File: src/rtl/ahb_arbiter.sv
// ahb_arbiter: AHB bus arbiter for up to four masters sharing one AHB-Lite
// slave fabric. It drives a one-hot HGRANTx, HMASTER (address-phase owner),
// the data-phase owner index and HMASTLOCK. The grant is held across
// fixed-length bursts and locked sequences. Master 0 is the default master.
//
// Build option: define AHB_ARB_FIXED_PRIO_EN for fixed priority (lowest
// requesting index wins, no round-robin pointer). Left undefined, the
// arbiter is round-robin.
//
// Handshake: bus_ready_in is HREADY. Every register, including the FSM,
// burst counter, pointer and output pipeline, advances only on a
// bus_clk_in rising edge where bus_ready_in=1. With bus_ready_in=0 all
// state and outputs hold. There is no other flow control.
//
// arb_state_out exposes the FSM state for observation:
// 0 = ARB, 1 = BURST, 2 = LOCKED.

module ahb_arbiter #(
    parameter  int MASTERS = 4,
    localparam int MW      = (MASTERS > 1) ? $clog2(MASTERS) : 1
) (
    input  logic               bus_clk_in,
    input  logic               bus_rstn_in,
    input  logic [MASTERS-1:0] master_busreq_in,
    input  logic [MASTERS-1:0] master_lock_in,
    input  logic [1:0]         bus_trans_in,
    input  logic [2:0]         bus_burst_in,
    input  logic               bus_ready_in,
    output logic [MASTERS-1:0] master_grant_out,
    output logic [MW-1:0]      master_sel_out,
    output logic [MW-1:0]      master_data_sel_out,
    output logic               master_lock_out,
    output logic [1:0]         arb_state_out
);

    typedef enum logic [1:0] {
        ST_ARB    = 2'd0,
        ST_BURST  = 2'd1,
        ST_LOCKED = 2'd2
    } state_t;

    localparam logic [1:0] TR_IDLE   = 2'd0;
    localparam logic [1:0] TR_BUSY   = 2'd1;
    localparam logic [1:0] TR_NONSEQ = 2'd2;
    localparam logic [1:0] TR_SEQ    = 2'd3;

    state_t             r_state;
    logic [MASTERS-1:0] r_grant;
    logic [MW-1:0]      r_sel;
    logic [MW-1:0]      r_data_sel;
    logic               r_lock;
    logic [3:0]         r_cnt;
`ifndef AHB_ARB_FIXED_PRIO_EN
    logic [MW-1:0]      r_rr;
    logic [MW-1:0]      w_next_rr;
`endif

    logic [MW-1:0]      w_owner;
    logic               w_owner_lock;
    logic               w_req_valid;
    logic [MW-1:0]      w_req_idx;
    logic               w_win_valid;
    logic [MW-1:0]      w_win_idx;
    logic [MASTERS-1:0] w_win_grant;
    logic               w_burst_start;
    logic [3:0]         w_beats_m1;
    logic               w_do_arb;

    // Encode the one-hot grant into the current address owner index.
    always_comb begin
        w_owner = '0;
        for (int i = 0; i < MASTERS; i++) begin
            if (r_grant[i]) begin
                w_owner = MW'(i);
            end
        end
    end

    assign w_owner_lock = master_lock_in[w_owner];

    // Pick the requesting master that would win a fresh arbitration.
`ifdef AHB_ARB_FIXED_PRIO_EN
    always_comb begin
        w_req_valid = 1'b0;
        w_req_idx   = '0;
        for (int i = MASTERS - 1; i >= 0; i--) begin
            if (master_busreq_in[i]) begin
                w_req_valid = 1'b1;
                w_req_idx   = MW'(i);
            end
        end
    end
`else
    always_comb begin
        int j;
        w_req_valid = 1'b0;
        w_req_idx   = '0;
        j           = 0;
        for (int k = 0; k < MASTERS; k++) begin
            j = int'(r_rr) + k;
            if (j >= MASTERS) begin
                j = j - MASTERS;
            end
            if (!w_req_valid && master_busreq_in[MW'(j)]) begin
                w_req_valid = 1'b1;
                w_req_idx   = MW'(j);
            end
        end
    end
`endif

    // A locked owner keeps the bus unconditionally; otherwise the requester
    // search decides, and with nobody requesting the default master 0 wins.
    always_comb begin
        logic [MW-1:0] idx_eff;
        w_win_valid = w_owner_lock | w_req_valid;
        w_win_idx   = w_owner_lock ? w_owner : w_req_idx;
        idx_eff     = w_win_valid ? w_win_idx : '0;
        w_win_grant = '0;
        for (int i = 0; i < MASTERS; i++) begin
            w_win_grant[i] = (idx_eff == MW'(i));
        end
    end

`ifndef AHB_ARB_FIXED_PRIO_EN
    assign w_next_rr = (w_win_idx == MW'(MASTERS - 1)) ? '0 : (w_win_idx + MW'(1));
`endif

    // Decode the remaining beat count for a fixed-length burst start.
    always_comb begin
        case (bus_burst_in)
            3'd2, 3'd3: w_beats_m1 = 4'd3;
            3'd4, 3'd5: w_beats_m1 = 4'd7;
            3'd6, 3'd7: w_beats_m1 = 4'd15;
            default:    w_beats_m1 = 4'd0;
        endcase
    end

    assign w_burst_start = (bus_trans_in == TR_NONSEQ) && (bus_burst_in >= 3'd2);

    // Decide whether this ready edge re-arbitrates or holds the grant.
    always_comb begin
        w_do_arb = 1'b0;
        case (r_state)
            ST_ARB:    w_do_arb = w_owner_lock || !w_burst_start;
            ST_BURST:  w_do_arb = ((bus_trans_in == TR_SEQ) && (r_cnt == 4'd1))
                                  || (bus_trans_in == TR_IDLE)
                                  || (bus_trans_in == TR_NONSEQ);
            ST_LOCKED: w_do_arb = !w_owner_lock;
            default:   w_do_arb = 1'b1;
        endcase
    end

    // Arbiter FSM with registered grant, owner pipeline and lock output.
    always_ff @(posedge bus_clk_in or negedge bus_rstn_in) begin
        if (!bus_rstn_in) begin
            r_state    <= ST_ARB;
            r_grant    <= MASTERS'(1);
            r_sel      <= '0;
            r_data_sel <= '0;
            r_lock     <= 1'b0;
            r_cnt      <= 4'd0;
`ifndef AHB_ARB_FIXED_PRIO_EN
            r_rr       <= '0;
`endif
        end else if (bus_ready_in) begin
            r_sel      <= w_owner;
            r_data_sel <= r_sel;
            r_lock     <= w_owner_lock;

            if (w_do_arb) begin
                r_grant <= w_win_grant;
`ifndef AHB_ARB_FIXED_PRIO_EN
                if (w_win_valid) begin
                    r_rr <= w_next_rr;
                end
`endif
            end

            case (r_state)
                ST_ARB: begin
                    if (w_owner_lock) begin
                        r_state <= ST_LOCKED;
                    end else if (w_burst_start) begin
                        r_cnt   <= w_beats_m1;
                        r_state <= ST_BURST;
                    end
                end
                ST_BURST: begin
                    if (bus_trans_in == TR_SEQ) begin
                        if (r_cnt == 4'd1) begin
                            r_cnt   <= 4'd0;
                            r_state <= ST_ARB;
                        end else begin
                            r_cnt <= r_cnt - 4'd1;
                        end
                    end else if (bus_trans_in != TR_BUSY) begin
                        r_cnt   <= 4'd0;
                        r_state <= ST_ARB;
                    end
                end
                ST_LOCKED: begin
                    if (!w_owner_lock) begin
                        r_state <= ST_ARB;
                    end
                end
                default: begin
                    r_cnt   <= 4'd0;
                    r_state <= ST_ARB;
                end
            endcase
        end
    end

    assign master_grant_out    = r_grant;
    assign master_sel_out      = r_sel;
    assign master_data_sel_out = r_data_sel;
    assign master_lock_out     = r_lock;
    assign arb_state_out       = r_state;

endmodule

File: config.mk
export PLATFORM = asap7
export DESIGN_NAME = ahb_arbiter
export DESIGN_NICKNAME = d
export VERILOG_FILES = /design/src/rtl/ahb_arbiter.sv
export SDC_FILE = /design/constraint.sdc
export NUM_CORES = 1
export LEC_CHECK = 0
export ABC_AREA = 1
export BUFFER_PORTS_ARGS = -buffer_cell BUFx2_ASAP7_75t_R
export CORE_MARGIN = 1
export CORE_UTILIZATION = 33
export CORNER = TC
export CTS_CLUSTER_DIAMETER = 15
export DETAILED_ROUTE_END_ITERATION = 10
export GPL_TIMING_DRIVEN = 0
export PLACE_DENSITY = 0.62
export SLEW_MARGIN = 10
export SYNTH_ARGS = -nofsm -noshare
export SYNTH_HDL_FRONTEND = slang
export SYNTH_SLANG_ARGS = --single-unit
File: constraint.sdc
# times in ps, capacitances in fF
create_clock -name bus_clk_in -period 795 [get_ports bus_clk_in]
set_input_delay 238.5 -clock bus_clk_in [delete_from_list [all_inputs] [get_ports bus_clk_in]]
set_output_delay 238.5 -clock bus_clk_in [all_outputs]
set_load 2 [all_outputs]
======== After elaboration in Yosys (flattened, before gate mapping) ========
Index checks and enable logic that the tools add are counted.
storage, ports and cells
  input port bits ......................... 16
  flip-flop bits (word level) ............. 17
  output and inout port bits .............. 11
  word-level logic and storage cells ...... 120
operators by class
  reduce and logical (&&, ||, !) cells .... 23
  eq/ne operators ......................... 22
  $add $sub $neg .......................... 9
  bitwise operators ....................... 2
  magnitude comparators ................... 10
  multiplexer cells ....................... 47
operator list
  kind                 count
  $mux 2               19
  $pmux 4 s3           2
  $mux 4               5
  $lt 2x4->1 const B   4
  $mux 1               14
  $eq 2x2->1 const B   6
  $eq 3x3->1 const B   4
  $bmux 1 s2           5
  $reduce_and 5->1     2
  $ge 3x3->1 const B   3
  $ne 3x3->1 const B   3
  $sub 2x1->2 const B  4
  $add 2x2->3 const B  2
  $eq 3x2->1 const B   2
  $logic_not 2->1      3
  $ne 2x2->1 const B   3
  $pmux 2 s3           1
  $reduce_or 2->1      3
  $logic_and 1x1->1    5
  $logic_not 1->1      5
  $eq 2x1->1 const B   2
  $eq 4x1->1 const B   1
  $sub 4x1->4 const B  1
  $add 2x1->3 const B  1
  other kinds (11)     13

======== Depth between registers and ports, before layout ========
Gate-level depths: netlist of run 1.
  word-level depth ........................ 18
  depth in mapped cells ................... 13
  depth with buffers taken out ............ 12

======== Worst setup path after synthesis of run 1 ========
OpenSTA, ideal clock, no wires.
  path type ............................... input to register
  start ................................... input port master_lock_in[2]
  end ..................................... register r_rr[0]
  arrival time ............................ 443.5 ps
  required time ........................... 776.2 ps
  path buffers ............................ 0
  path slack .............................. 332.7 ps
  setup time .............................. 18.8 ps
  cell stages on the path ................. 9
  path through ............................ AO21x1 OAI21x1 OAI21x1 NAND2x2 NAND2x1 OAI21x1 INVx4 NAND2x2 OA21x2
between the ends
  longest elaborated chain between the ends .. 5
  elaborated cells between the ends (all ways) .. 11
  classes of those cells .................. add/sub (1); eq/ne (1); mux (5); bitwise (1); reduce/logical (3)
RTL lines
  item                                        RTL line  RTL
  start, declared                             25        input logic [MASTERS-1:0] master_lock_in,
  $bmux 1 s2 *                                79        assign w_owner_lock = master_lock_in[w_owner];
  $mux 1 (not written as such) *              79
  $mux 2 (tied with other cells)              117       w_win_idx = w_owner_lock ? w_owner : w_req_idx;
  $add 2x1->2 (tied with other cells)         126       assign w_next_rr = (w_win_idx == MW'(MASTERS - 1)) ? '0 : (w_win_idx + MW'(1));
  $mux 2 or $reduce_and 3->1 (tied branches)  --
  end signal, assigned                        175       r_rr <= w_next_rr;
  end, declared                               54        logic [MW-1:0] r_rr;
Mark *: on every way between the ends. The rest lies on a longest branch, timed or not. The select of a mux whose other input is x is not followed.
A chain may end at the register's enable or synchronous reset.

======== Final worst setup path of run 1 ========
Ends and elaborated chain as after synthesis.

==> results of run 1 <==
## through the flow
step	hold slack [ps]	worst slack, ps	util [%]	total power [mW]
after global routing	71.1	335	40.3	0.245
after CTS	67.6	342	40.3	0.236
final	67.0	343	40.3	0.234
after floorplan	65.1	333	-	0.200
after global placement	68.7	292	39.8	0.221
after detailed placement	69.9	291	39.8	0.222
## layout make-up
| class | instances | share of cell area [%] |
|---|---|---|
| flip-flops and latches | 17 | 24.2 |
| clock buffers | 3 | 0.822 |
| repair buffers | 24 | 6.58 |
| inverters | 35 | 6.58 |
| plain buffers | 5 | 1.92 |
| clock inverters | 1 | 0.329 |
| well taps | 60 | 6.58 |
| tie cells | 17 | 2.80 |
| multi-input cells | 128 | 50.2 |
## cell usage in the layout, fill, tap and decap left out
| master | n |
|---|---|
| BUFx4f | 1 |
| OR3x1 | 1 |
| OA21x2 | 1 |
| BUFx2 | 28 |
| AND4x1 | 2 |
| XNOR2x2 | 3 |
| AOI22x1 | 1 |
| NAND2x1 | 17 |
| AND3x1 | 2 |
| DFFASRHQNx1 | 17 |
| AO21x1 | 14 |
| NAND2x2 | 3 |
| AO21x2 | 2 |
| BUFx6f | 1 |
| INVx3 | 1 |
| INVx4 | 4 |
| TIEHIx1 | 17 |
| AO32x1 | 4 |
| AO22x2 | 1 |
| AND2x2 | 7 |
| BUFx3 | 2 |
| XOR2x2 | 2 |
| INVx2 | 4 |
| OAI21x1 | 16 |
| NOR3x1 | 3 |
| INVx1 | 27 |
| AOI21x1 | 12 |
| OAI22x1 | 2 |
| NAND3x1 | 2 |
| NOR2x1 | 33 |
## sequential cells by signal, indices dropped and copies added, names as in the netlist
name / flops
master_data_sel_out: 2
r_cnt: 4
master_sel_out: 2
arb_state_out: 2
r_rr: 2
master_grant_out: 4
master_lock_out: 1
## logic make-up after synthesis
kind of cell,share of synthesized area [%]
compound gates,26.5
xor+xnor,3.63
buf+inv,10.2
flops,29.2
other cells,0.198
simple gates,30.3
## routing by layer
layer  wire length [um]  up-vias  track usage, %
M5                   16        0            1.76
M1                    -      664               -
M4                   20       17            1.25
M6                    0        0               0
M7                    0        -               0
M2                  155      846            11.0
M3                  193       47            9.69
## power groups by stage
stage	Sequential [mW]	Clock (mW)	Combinational [mW]
after floorplan	0.0485	0	0.151
after global placement	0.0497	0	0.172
after detailed placement	0.0497	0	0.172
after CTS	0.0488	0.0143	0.173
after global routing	0.0496	0.0152	0.181
final	0.0487	0.0140	0.171
## how the worst max path moves through the flow
stage                                 start  endpoint  slack, ps  depth (start not counted)
after floorplan           master_lock_in[2]   r_rr[0]        333                          9
after global placement    master_lock_in[2]   r_rr[0]        292                         10
after detailed placement  master_lock_in[2]   r_rr[0]        291                         10
after CTS                 master_lock_in[2]   r_rr[0]        342                         10
after global routing      master_lock_in[2]   r_rr[0]        335                         10
final                     master_lock_in[2]   r_rr[0]        343                         10
==> impl_metrics.py, run 1 <==
metrics = {
    "synth": {
        "synthesis.area_um2": 22.1,
        "post_synthesis_cells": 186,
        "ys_dominant_reg_cell": "DFFASRHQNx1",
        "avgSynthCellArea_um2": 0.119,
        "synth_common_cells": "NOR2x1, INVx1, DFFASRHQNx1, NAND2x1, OAI21x1",
        "synth.area.top_cells": "DFFASRHQNx1, NOR2x1, OAI21x1",
        "synth_top_area_share_pct": 29.2,
        "asyncSetResetFlopFracSynth_pct": 100,
        "yosys_warnings": 1,
        "synth_cell_types": 30,
        "synth.ff_latch_count": 17,
        "post-synth-top-count-cell": "NOR2x1",
        "synth_top_area_cell": "DFFASRHQNx1",
        "synth_sequential_area_ratio_pct": 29.2,
    },
    "status": {
        "outcome": "finished, final reports clean",
    },
    "routing": {
        "avgRoutedWirePerCell_um": 1.33,
        "totalWireLength_um": 386,
        "count_of_unresolved_drc_violations_after_routing": 0,
        "detail_route.first_pass.iterations": 2,
        "detail_route.iter0.violations": 30,
        "route.antenna.remaining_nets": 0,
        "vias": 1574,
        "routed_via_density": 5.43,
    },
    "sta": {
        "post-route-period-util_pct": 56.9,
        "min_period_ps": 452,
        "fin_skew_ps": 5.65,
        "timing.final.setup_violations": 0,
        "final_max_slew_viol_count": 0,
        "max_freq_ghz": 2.21,
        "hold_violations": 0,
        "worst_slew_pin_slew_ps": 95.7,
        "fin_tns_setup_ps": 0,
        "unrepaired_setup_endpoints_after_global_routing": "no",
        "max-slew-margin-rel_pct": 70.1,
    },
    "hold_path": {
        "hold_path_end": "arb_state_out[0]",
        "min_from": "arb_state_out[0]",
        "timing.hold.worst_path_depth": 1,
        "min_delay_worst_type": "register to register",
    },
    "placement": {
        "io_buffer_count": 24,
        "detailedPlacementHpwl_um": 319,
        "placed_cell_area_um2": 26.3,
        "placed_cells": 286,
        "place_congestion": 0.515,
    },
    "layout": {
        "synthToLayoutAreaGrowth_pct": 20.4,
        "finish.cell_count_without_fillers": 290,
        "final_design_area_no_fill_um2": 26.6,
        "num-fill-cells": 370,
        "multiInputGateArea_um2": 13.3,
        "final_layout_size_suffix_gt1_share_pct": 26.1,
        "diodes": 0,
        "fin_nets": 247,
        "seq_area_um2": 6.44,
    },
    "clock_tree": {
        "cts_made_buffers": 3,
        "clk_pin_slew_worst_paths_ps": 34,
        "numClockSinks": 17,
        "cts_tree": "built",
        "cts.repair_timing.setup_buffer_count": 0,
        "ctsResizeCount": 0,
        "clk_root_buffer_cell": "BUFx2",
        "clock_tree.buffer_depth": 2,
        "cts_hold_buffers": 0,
        "htree_num_levels": 1,
        "insertion_delay_ps": 48,
    },
    "power_and_ir_drop": {
        "pwr_density_cell_nw_per_um2": 8800,
        "power.combinational.fraction_pct": 73.2,
        "switching_share_pct": 52.1,
        "p_clk_share_pct": 6.0,
        "vdd_drop_max_v": 0.00162,
        "cell_internal_pwr_mw": 0.112,
        "total_switching_power_mw": 0.122,
        "seq_power_share_pct": 20.8,
        "power.static_leakage_nw": 16.7,
    },
    "global_routing": {
        "grt_usage_pct": 4.87,
        "globalRoute.totalOverflow": 0,
        "grt_pass1_vias": 1506,
        "grt_pass1_wl_um": 646,
        "pin_count_of_the_biggest_net_entering_global_routing": 18,
    },
    "flow_run": {
        "cap_viol_max_count": 0,
    },
    "setup_path": {
        "setup.worst_path.end_class": "register",
        "worst-r2r-cell-count": 10,
        "crit_fanout": 7,
        "critical_path_source_type": "input port",
        "crit_required_ps": 825,
        "critical-path-top-cell-by-count": "OAI21x1",
        "crit_path_max_incr_delay_ps": 45,
        "path_delay_family": "compound AO/OA/AOI/OAI gates",
        "worstPathArrival_ps": 482,
        "r2r_start": "master_grant_out[3]",
        "worst-path-buf-inv": 2,
        "timing.critical_path.cells": "BUFx2 -> AO21x1 -> OAI21x1 -> OAI21x1 -> NAND2x2 -> NAND2x1 -> OAI21x1 -> INVx4 -> NAND2x2 -> OA21x2",
        "regToRegEndpoint": "r_rr[0]",
        "worst-setup-path-type": "input port to register",
        "setup.reg_to_reg.worst_slack_ps": 437,
        "crit_path_top_delay_cell": "OAI21x1",
    },
    "floorplan": {
        "core-area_um2": 66.0,
        "ios": 27,
        "start_util_pct": 33.4,
        "die_width_um": 10.2,
        "design.die.area_um2": 104,
        "chipHeight_um": 10.2,
        "rows": 30,
    },
}
Power figures use the tool's default switching activity.
==> run 2: changes to the inputs <==
--- a/config.mk
+++ b/config.mk
@@ -13,7 +13,7 @@
 export CTS_CLUSTER_DIAMETER = 15
 export DETAILED_ROUTE_END_ITERATION = 10
 export GPL_TIMING_DRIVEN = 0
-export PLACE_DENSITY = 0.62
+export PLACE_DENSITY = 0.64
 export SLEW_MARGIN = 10
 export SYNTH_ARGS = -nofsm -noshare
 export SYNTH_HDL_FRONTEND = slang
==> constraint.sdc (replaced) <==
# times in ps, capacitances in fF
create_clock -name bus_clk_in -period 410 [get_ports bus_clk_in]
set_input_delay 123 -clock bus_clk_in [delete_from_list [all_inputs] [get_ports bus_clk_in]]
set_output_delay 123 -clock bus_clk_in [all_outputs]
set_load 2 [all_outputs]
==> impl_metrics.py, run 2 (synthesis gave the netlist of run 1 again) <==
metrics = {
    "clock_tree": {
        "cts_tree": "built",
        "ctsResizeCount": 0,
        "cts_made_buffers": 3,
        "clk_pin_slew_worst_paths_ps": 31,
        "cts_hold_buffers": 0,
        "numClockSinks": 17,
        "clock_tree.buffer_depth": 2,
        "htree_num_levels": 1,
        "cts.repair_timing.setup_buffer_count": 0,
        "insertion_delay_ps": 46,
        "clk_root_buffer_cell": "BUFx2",
    },
    "global_routing": {
        "grt_pass1_wl_um": 626,
        "grt_pass1_vias": 1465,
        "use_m2_pct": 11.2,
        "grt_usage_pct": 4.74,
        "gr-usage-m3_pct": 9.07,
        "globalRoute.totalOverflow": 0,
        "gr-usage-m4_pct": 1.81,
        "most_used_routing_layer": "M2",
        "pin_count_of_the_biggest_net_entering_global_routing": 18,
    },
    "layout": {
        "layout.cells.most_common": "NOR2x1",
        "synthToLayoutAreaGrowth_pct": 20.9,
        "multiInputGateArea_um2": 13.3,
        "most_used_cells_in_the_layout_excluding_fill_and_tap_cells": "NOR2x1, BUFx2, INVx1",
        "seq_area_um2": 6.44,
        "final_design_area_no_fill_um2": 26.7,
        "diodes": 0,
        "num-fill-cells": 380,
        "fin_nets": 247,
        "final_layout_size_suffix_gt1_share_pct": 26.1,
    },
    "power_and_ir_drop": {
        "p_clk_share_pct": 7.5,
        "power.static_leakage_nw": 16.9,
        "vdd_drop_max_v": 0.00358,
        "pwr_density_cell_nw_per_um2": 17200,
        "seq_power_share_pct": 20.5,
        "switching_share_pct": 50.9,
        "power.combinational.fraction_pct": 72.0,
        "cell_internal_pwr_mw": 0.226,
        "total_switching_power_mw": 0.234,
    },
    "setup_path": {
        "setup.reg_to_reg.worst_slack_ps": 58,
        "worst-r2r-cell-count": 10,
        "crit_fanout": 7,
        "setup.worst_path.end_class": "register",
        "cp-startpoint": "master_grant_out[3]",
        "critical_path_source_type": "register",
        "r2r_start": "master_grant_out[3]",
        "crit_required_ps": 442,
        "worst-setup-path-type": "register to register",
        "endpoint_of_the_worst_setup_timing_path": "r_rr[0]",
        "regToRegEndpoint": "r_rr[0]",
        "worstPathArrival_ps": 384,
    },
    "sta": {
        "max_freq_ghz": 2.84,
        "worst_slew_pin_slew_ps": 94.6,
        "post-route-period-util_pct": 85.8,
        "fin_tns_setup_ps": 0,
        "unrepaired_setup_endpoints_after_global_routing": "no",
        "final_max_slew_viol_count": 0,
        "max-slew-margin-rel_pct": 70.4,
        "timing.final.setup_violations": 0,
        "fin_skew_ps": 5.00,
        "min_period_ps": 352,
        "hold_violations": 0,
    },
    "placement": {
        "placed_cell_area_um2": 26.3,
        "place_congestion": 0.522,
        "io_buffer_count": 24,
        "detailedPlacementHpwl_um": 313,
    },
    "floorplan": {
        "die_width_um": 10.2,
        "ios": 27,
        "core-area_um2": 66.0,
        "start_util_pct": 33.4,
        "rows": 30,
        "design.die.area_um2": 104,
        "chipHeight_um": 10.2,
    },
    "routing": {
        "totalWireLength_um": 376,
        "vias": 1584,
        "detail_route.iter0.violations": 41,
        "count_of_unresolved_drc_violations_after_routing": 0,
        "routed_via_density": 5.46,
        "route.antenna.remaining_nets": 0,
        "avgRoutedWirePerCell_um": 1.30,
        "detail_route.first_pass.iterations": 2,
    },
    "hold_path": {
        "min_delay_worst_type": "register to register",
        "min_from": "master_grant_out[3]",
    },
    "flow_run": {
        "cap_viol_max_count": 0,
    },
    "status": {
        "outcome": "finished, final reports clean",
    },
}
==> run 2: final cells by class <==
cell class                 count  share of cell area [%]
buffer                         5                    1.91
timing repair buffer          24                    6.55
sequential                    17                    24.1
tap                           60                    6.55
multi-input combinational    128                    49.9
inverter                      35                    6.55
clock buffer                   4                    1.58
tie                           17                    2.78
==> run 2: stage by stage <==
stage | hold WS (ps) | utilization, % | worst slack, ps | cells | power, mW
global placement | 69.3 | 39.8 | 26.5 | 286 | 0.429
CTS | 68.3 | 40.4 | 58.4 | 290 | 0.464
detailed placement | 69.5 | 39.8 | 25.4 | 286 | 0.430
global route | 70.2 | 40.4 | 44.0 | 290 | 0.482
finish | 68.1 | 40.4 | 58.2 | 290 | 0.461
floorplan | 65.1 | - | 63.2 | 202 | 0.387
==> run 2: power groups by stage <==
stage / Combinational [mW] / Clock (mW) / Sequential (mW)
2_1_floorplan: 0.293 / 0 / 0.0940
3_3_place_gp: 0.333 / 0 / 0.0963
3_5_place_dp: 0.334 / 0 / 0.0963
4_1_cts: 0.335 / 0.0349 / 0.0947
5_1_grt: 0.350 / 0.0363 / 0.0958
6_report: 0.332 / 0.0345 / 0.0945
==> run 2: routing by layer <==
metal,routed length [um],up-vias
M7,0,-
M6,0,0
M5,9,0
M4,24,13
M3,178,44
M2,165,863
M1,-,664
==> run 2: critical path, cell delays in order (launching register included) <==
cell	delay, ps
DFFASRHQNx1	79
INVx3	16
AOI21x1	22
OAI21x1	31
OAI21x1	46
NAND2x2	29
NAND2x1	13
OAI21x1	40
INVx4	20
NAND2x2	16
OA21x2	24
==> run 2: worst min-delay path by stage <==
| stage | end | cells after the start |
|---|---|---|
| after floorplan | master_grant_out[3] | 1 |
| after global placement | master_grant_out[3] | 1 |
| after detailed placement | master_grant_out[3] | 1 |
| after CTS | master_grant_out[3] | 1 |
| after global routing | master_grant_out[3] | 1 |
| final | master_grant_out[3] | 1 |
==> run 3: changes to the inputs <==
--- a/config.mk
+++ b/config.mk
@@ -7,6 +7,7 @@
 export LEC_CHECK = 0
 export ABC_AREA = 1
 export BUFFER_PORTS_ARGS = -buffer_cell BUFx2_ASAP7_75t_R
+export CORE_ASPECT_RATIO = 1.25
 export CORE_MARGIN = 1
 export CORE_UTILIZATION = 33
 export CORNER = TC
@@ -18,3 +19,4 @@
 export SYNTH_ARGS = -nofsm -noshare
 export SYNTH_HDL_FRONTEND = slang
 export SYNTH_SLANG_ARGS = --single-unit
+export TNS_END_PERCENT = 100
==> impl_metrics.py, run 3 (synthesis gave the netlist of run 1 again) <==
metrics = {
    "status": {
        "outcome": "finished, final reports clean",
    },
    "power_and_ir_drop": {
        "overall_power_after_layout_mw": 0.454,
        "vdd_drop_max_v": 0.00285,
        "pwr_density_cell_nw_per_um2": 17000,
        "power.static_leakage_nw": 16.6,
    },
    "sta": {
        "timing.final.setup_violations": 0,
        "fin_tns_setup_ps": 0,
        "min_period_ps": 351,
        "post-route-period-util_pct": 85.7,
        "max-slew-margin-rel_pct": 68.8,
        "fin_skew_ps": 4.31,
        "unrepaired_setup_endpoints_after_global_routing": "no",
        "hold_violations": 0,
        "max_freq_ghz": 2.85,
        "worst_slew_pin_slew_ps": 99.9,
        "final_max_slew_viol_count": 0,
        "setup_ws_ps": 58.8,
    },
    "global_routing": {
        "grt_pass1_wl_um": 688,
        "gr-usage-m3_pct": 10.8,
        "globalRoute.totalOverflow": 0,
        "gr-usage-m4_pct": 0.747,
        "grt_usage_pct": 4.99,
        "grt_pass1_vias": 1621,
        "pin_count_of_the_biggest_net_entering_global_routing": 18,
        "most_used_routing_layer": "M3",
        "use_m2_pct": 10.2,
    },
    "floorplan": {
        "chipHeight_um": 11.1,
        "design.die.area_um2": 104,
        "rows": 33,
        "start_util_pct": 34.0,
        "ios": 27,
        "core-area_um2": 65.0,
        "die_width_um": 9.32,
    },
    "setup_path": {
        "worst-setup-path-type": "register to register",
        "path_delay_family": "compound AO/OA/AOI/OAI gates",
        "timing.critical_path.cells": "INVx3 -> AOI21x1 -> OAI21x1 -> OAI21x1 -> NAND2x2 -> NAND2x1 -> OAI21x1 -> INVx4 -> NAND2x2 -> OA21x2",
        "critical-path-top-cell-by-count": "OAI21x1",
        "crit_required_ps": 444,
        "setup.worst_path.end_class": "register",
        "crit_fanout": 7,
        "worstPathArrival_ps": 385,
        "crit_path_max_incr_delay_ps": 80,
        "worst-path-buf-inv": 2,
        "critical_path_source_type": "register",
        "crit_path_top_delay_cell": "DFFASRHQNx1",
    },
    "clock_tree": {
        "htree_num_levels": 1,
        "cts_tree": "built",
        "clk_root_buffer_cell": "BUFx2",
        "ctsResizeCount": 0,
        "clock_tree.buffer_depth": 2,
        "numClockSinks": 17,
        "clk_pin_slew_worst_paths_ps": 32,
        "cts_made_buffers": 3,
        "cts.repair_timing.setup_buffer_count": 0,
        "cts_hold_buffers": 0,
        "insertion_delay_ps": 46,
    },
    "layout": {
        "seq_area_um2": 6.44,
        "diodes": 0,
        "final_design_area_no_fill_um2": 26.8,
        "num-fill-cells": 368,
        "fin_nets": 247,
        "most_used_cells_in_the_layout_excluding_fill_and_tap_cells": "NOR2x1, BUFx2, INVx1",
        "multiInputGateArea_um2": 13.3,
        "layout.cells.most_common": "NOR2x1",
        "final_layout_size_suffix_gt1_share_pct": 26.1,
        "finish.utilization_pct": 41.2,
        "synthToLayoutAreaGrowth_pct": 21.1,
    },
    "placement": {
        "place_worst_setup_slack_ps": 22.4,
        "io_buffer_count": 24,
        "place_congestion": 0.546,
        "placed_cell_area_um2": 26.5,
        "detailedPlacementHpwl_um": 325,
    },
    "routing": {
        "detail_route.first_pass.iterations": 4,
        "detail_route.iter0.violations": 17,
        "totalWireLength_um": 394,
        "avgRoutedWirePerCell_um": 1.33,
        "route.antenna.remaining_nets": 0,
        "count_of_unresolved_drc_violations_after_routing": 0,
        "routed_via_density": 5.43,
        "vias": 1607,
    },
    "flow_run": {
        "cap_viol_max_count": 0,
    },
    "hold_path": {
        "min_delay_worst_type": "register to register",
    },
}
-- run 3: cell types whose count changed in the layout (fill, tap and decap cells not counted) --
cell / previous run / this run
BUFx10: 1 / 0
BUFx2: 28 / 29
-- run 3: power by group --
part,internal [mW],switching (mW),leakage [nW]
clock network,0.00997,0.0160,0.273
registers,0.0748,0.0203,2.79
logic,0.134,0.199,13.6
-- run 3: worst paths after layout --
| kind | startpoint | end | slack, ps | cells after the start |
|---|---|---|---|---|
| max in group asynchronous | bus_rstn_in | master_grant_out[0] | 283 | 1 |
| worst min-delay path | master_grant_out[3] | master_grant_out[3] | 69 | 1 |
| worst max-delay path | master_grant_out[3] | r_rr[0] | 59 | 10 |
| worst max register to register | master_grant_out[3] | r_rr[0] | 59 | 10 |
| min in group asynchronous | bus_rstn_in | r_cnt[2] | 81 | 1 |
| worst min register to register | master_grant_out[3] | master_grant_out[3] | 69 | 1 |
-- run 3: through the flow --
stage,hold WS [ps],cells
global route,71.7,296
floorplan,65.1,202
finish,68.5,296
CTS,68.9,296
global placement,69.8,292
detailed placement,70.2,292
-- run 3: layout make-up --
| class | instances | share of cell area (%) |
|---|---|---|
| Clock buffer | 4 | 1.09 |
| Sequential cell | 17 | 24.1 |
| Tie cell | 17 | 2.78 |
| Inverter | 35 | 6.54 |
| Multi-Input combinational cell | 128 | 49.9 |
| Tap cell | 66 | 7.19 |
| Buffer | 5 | 1.91 |
| Timing Repair Buffer | 24 | 6.54 |
-- run 3: per-layer routing --
layer  routed length [um]  share of wire [%]
M4                     20                5.1
M3                    202                 51
M5                     17                4.3
M6                      0                  0
M2                    153                 39
M7                      0                  0
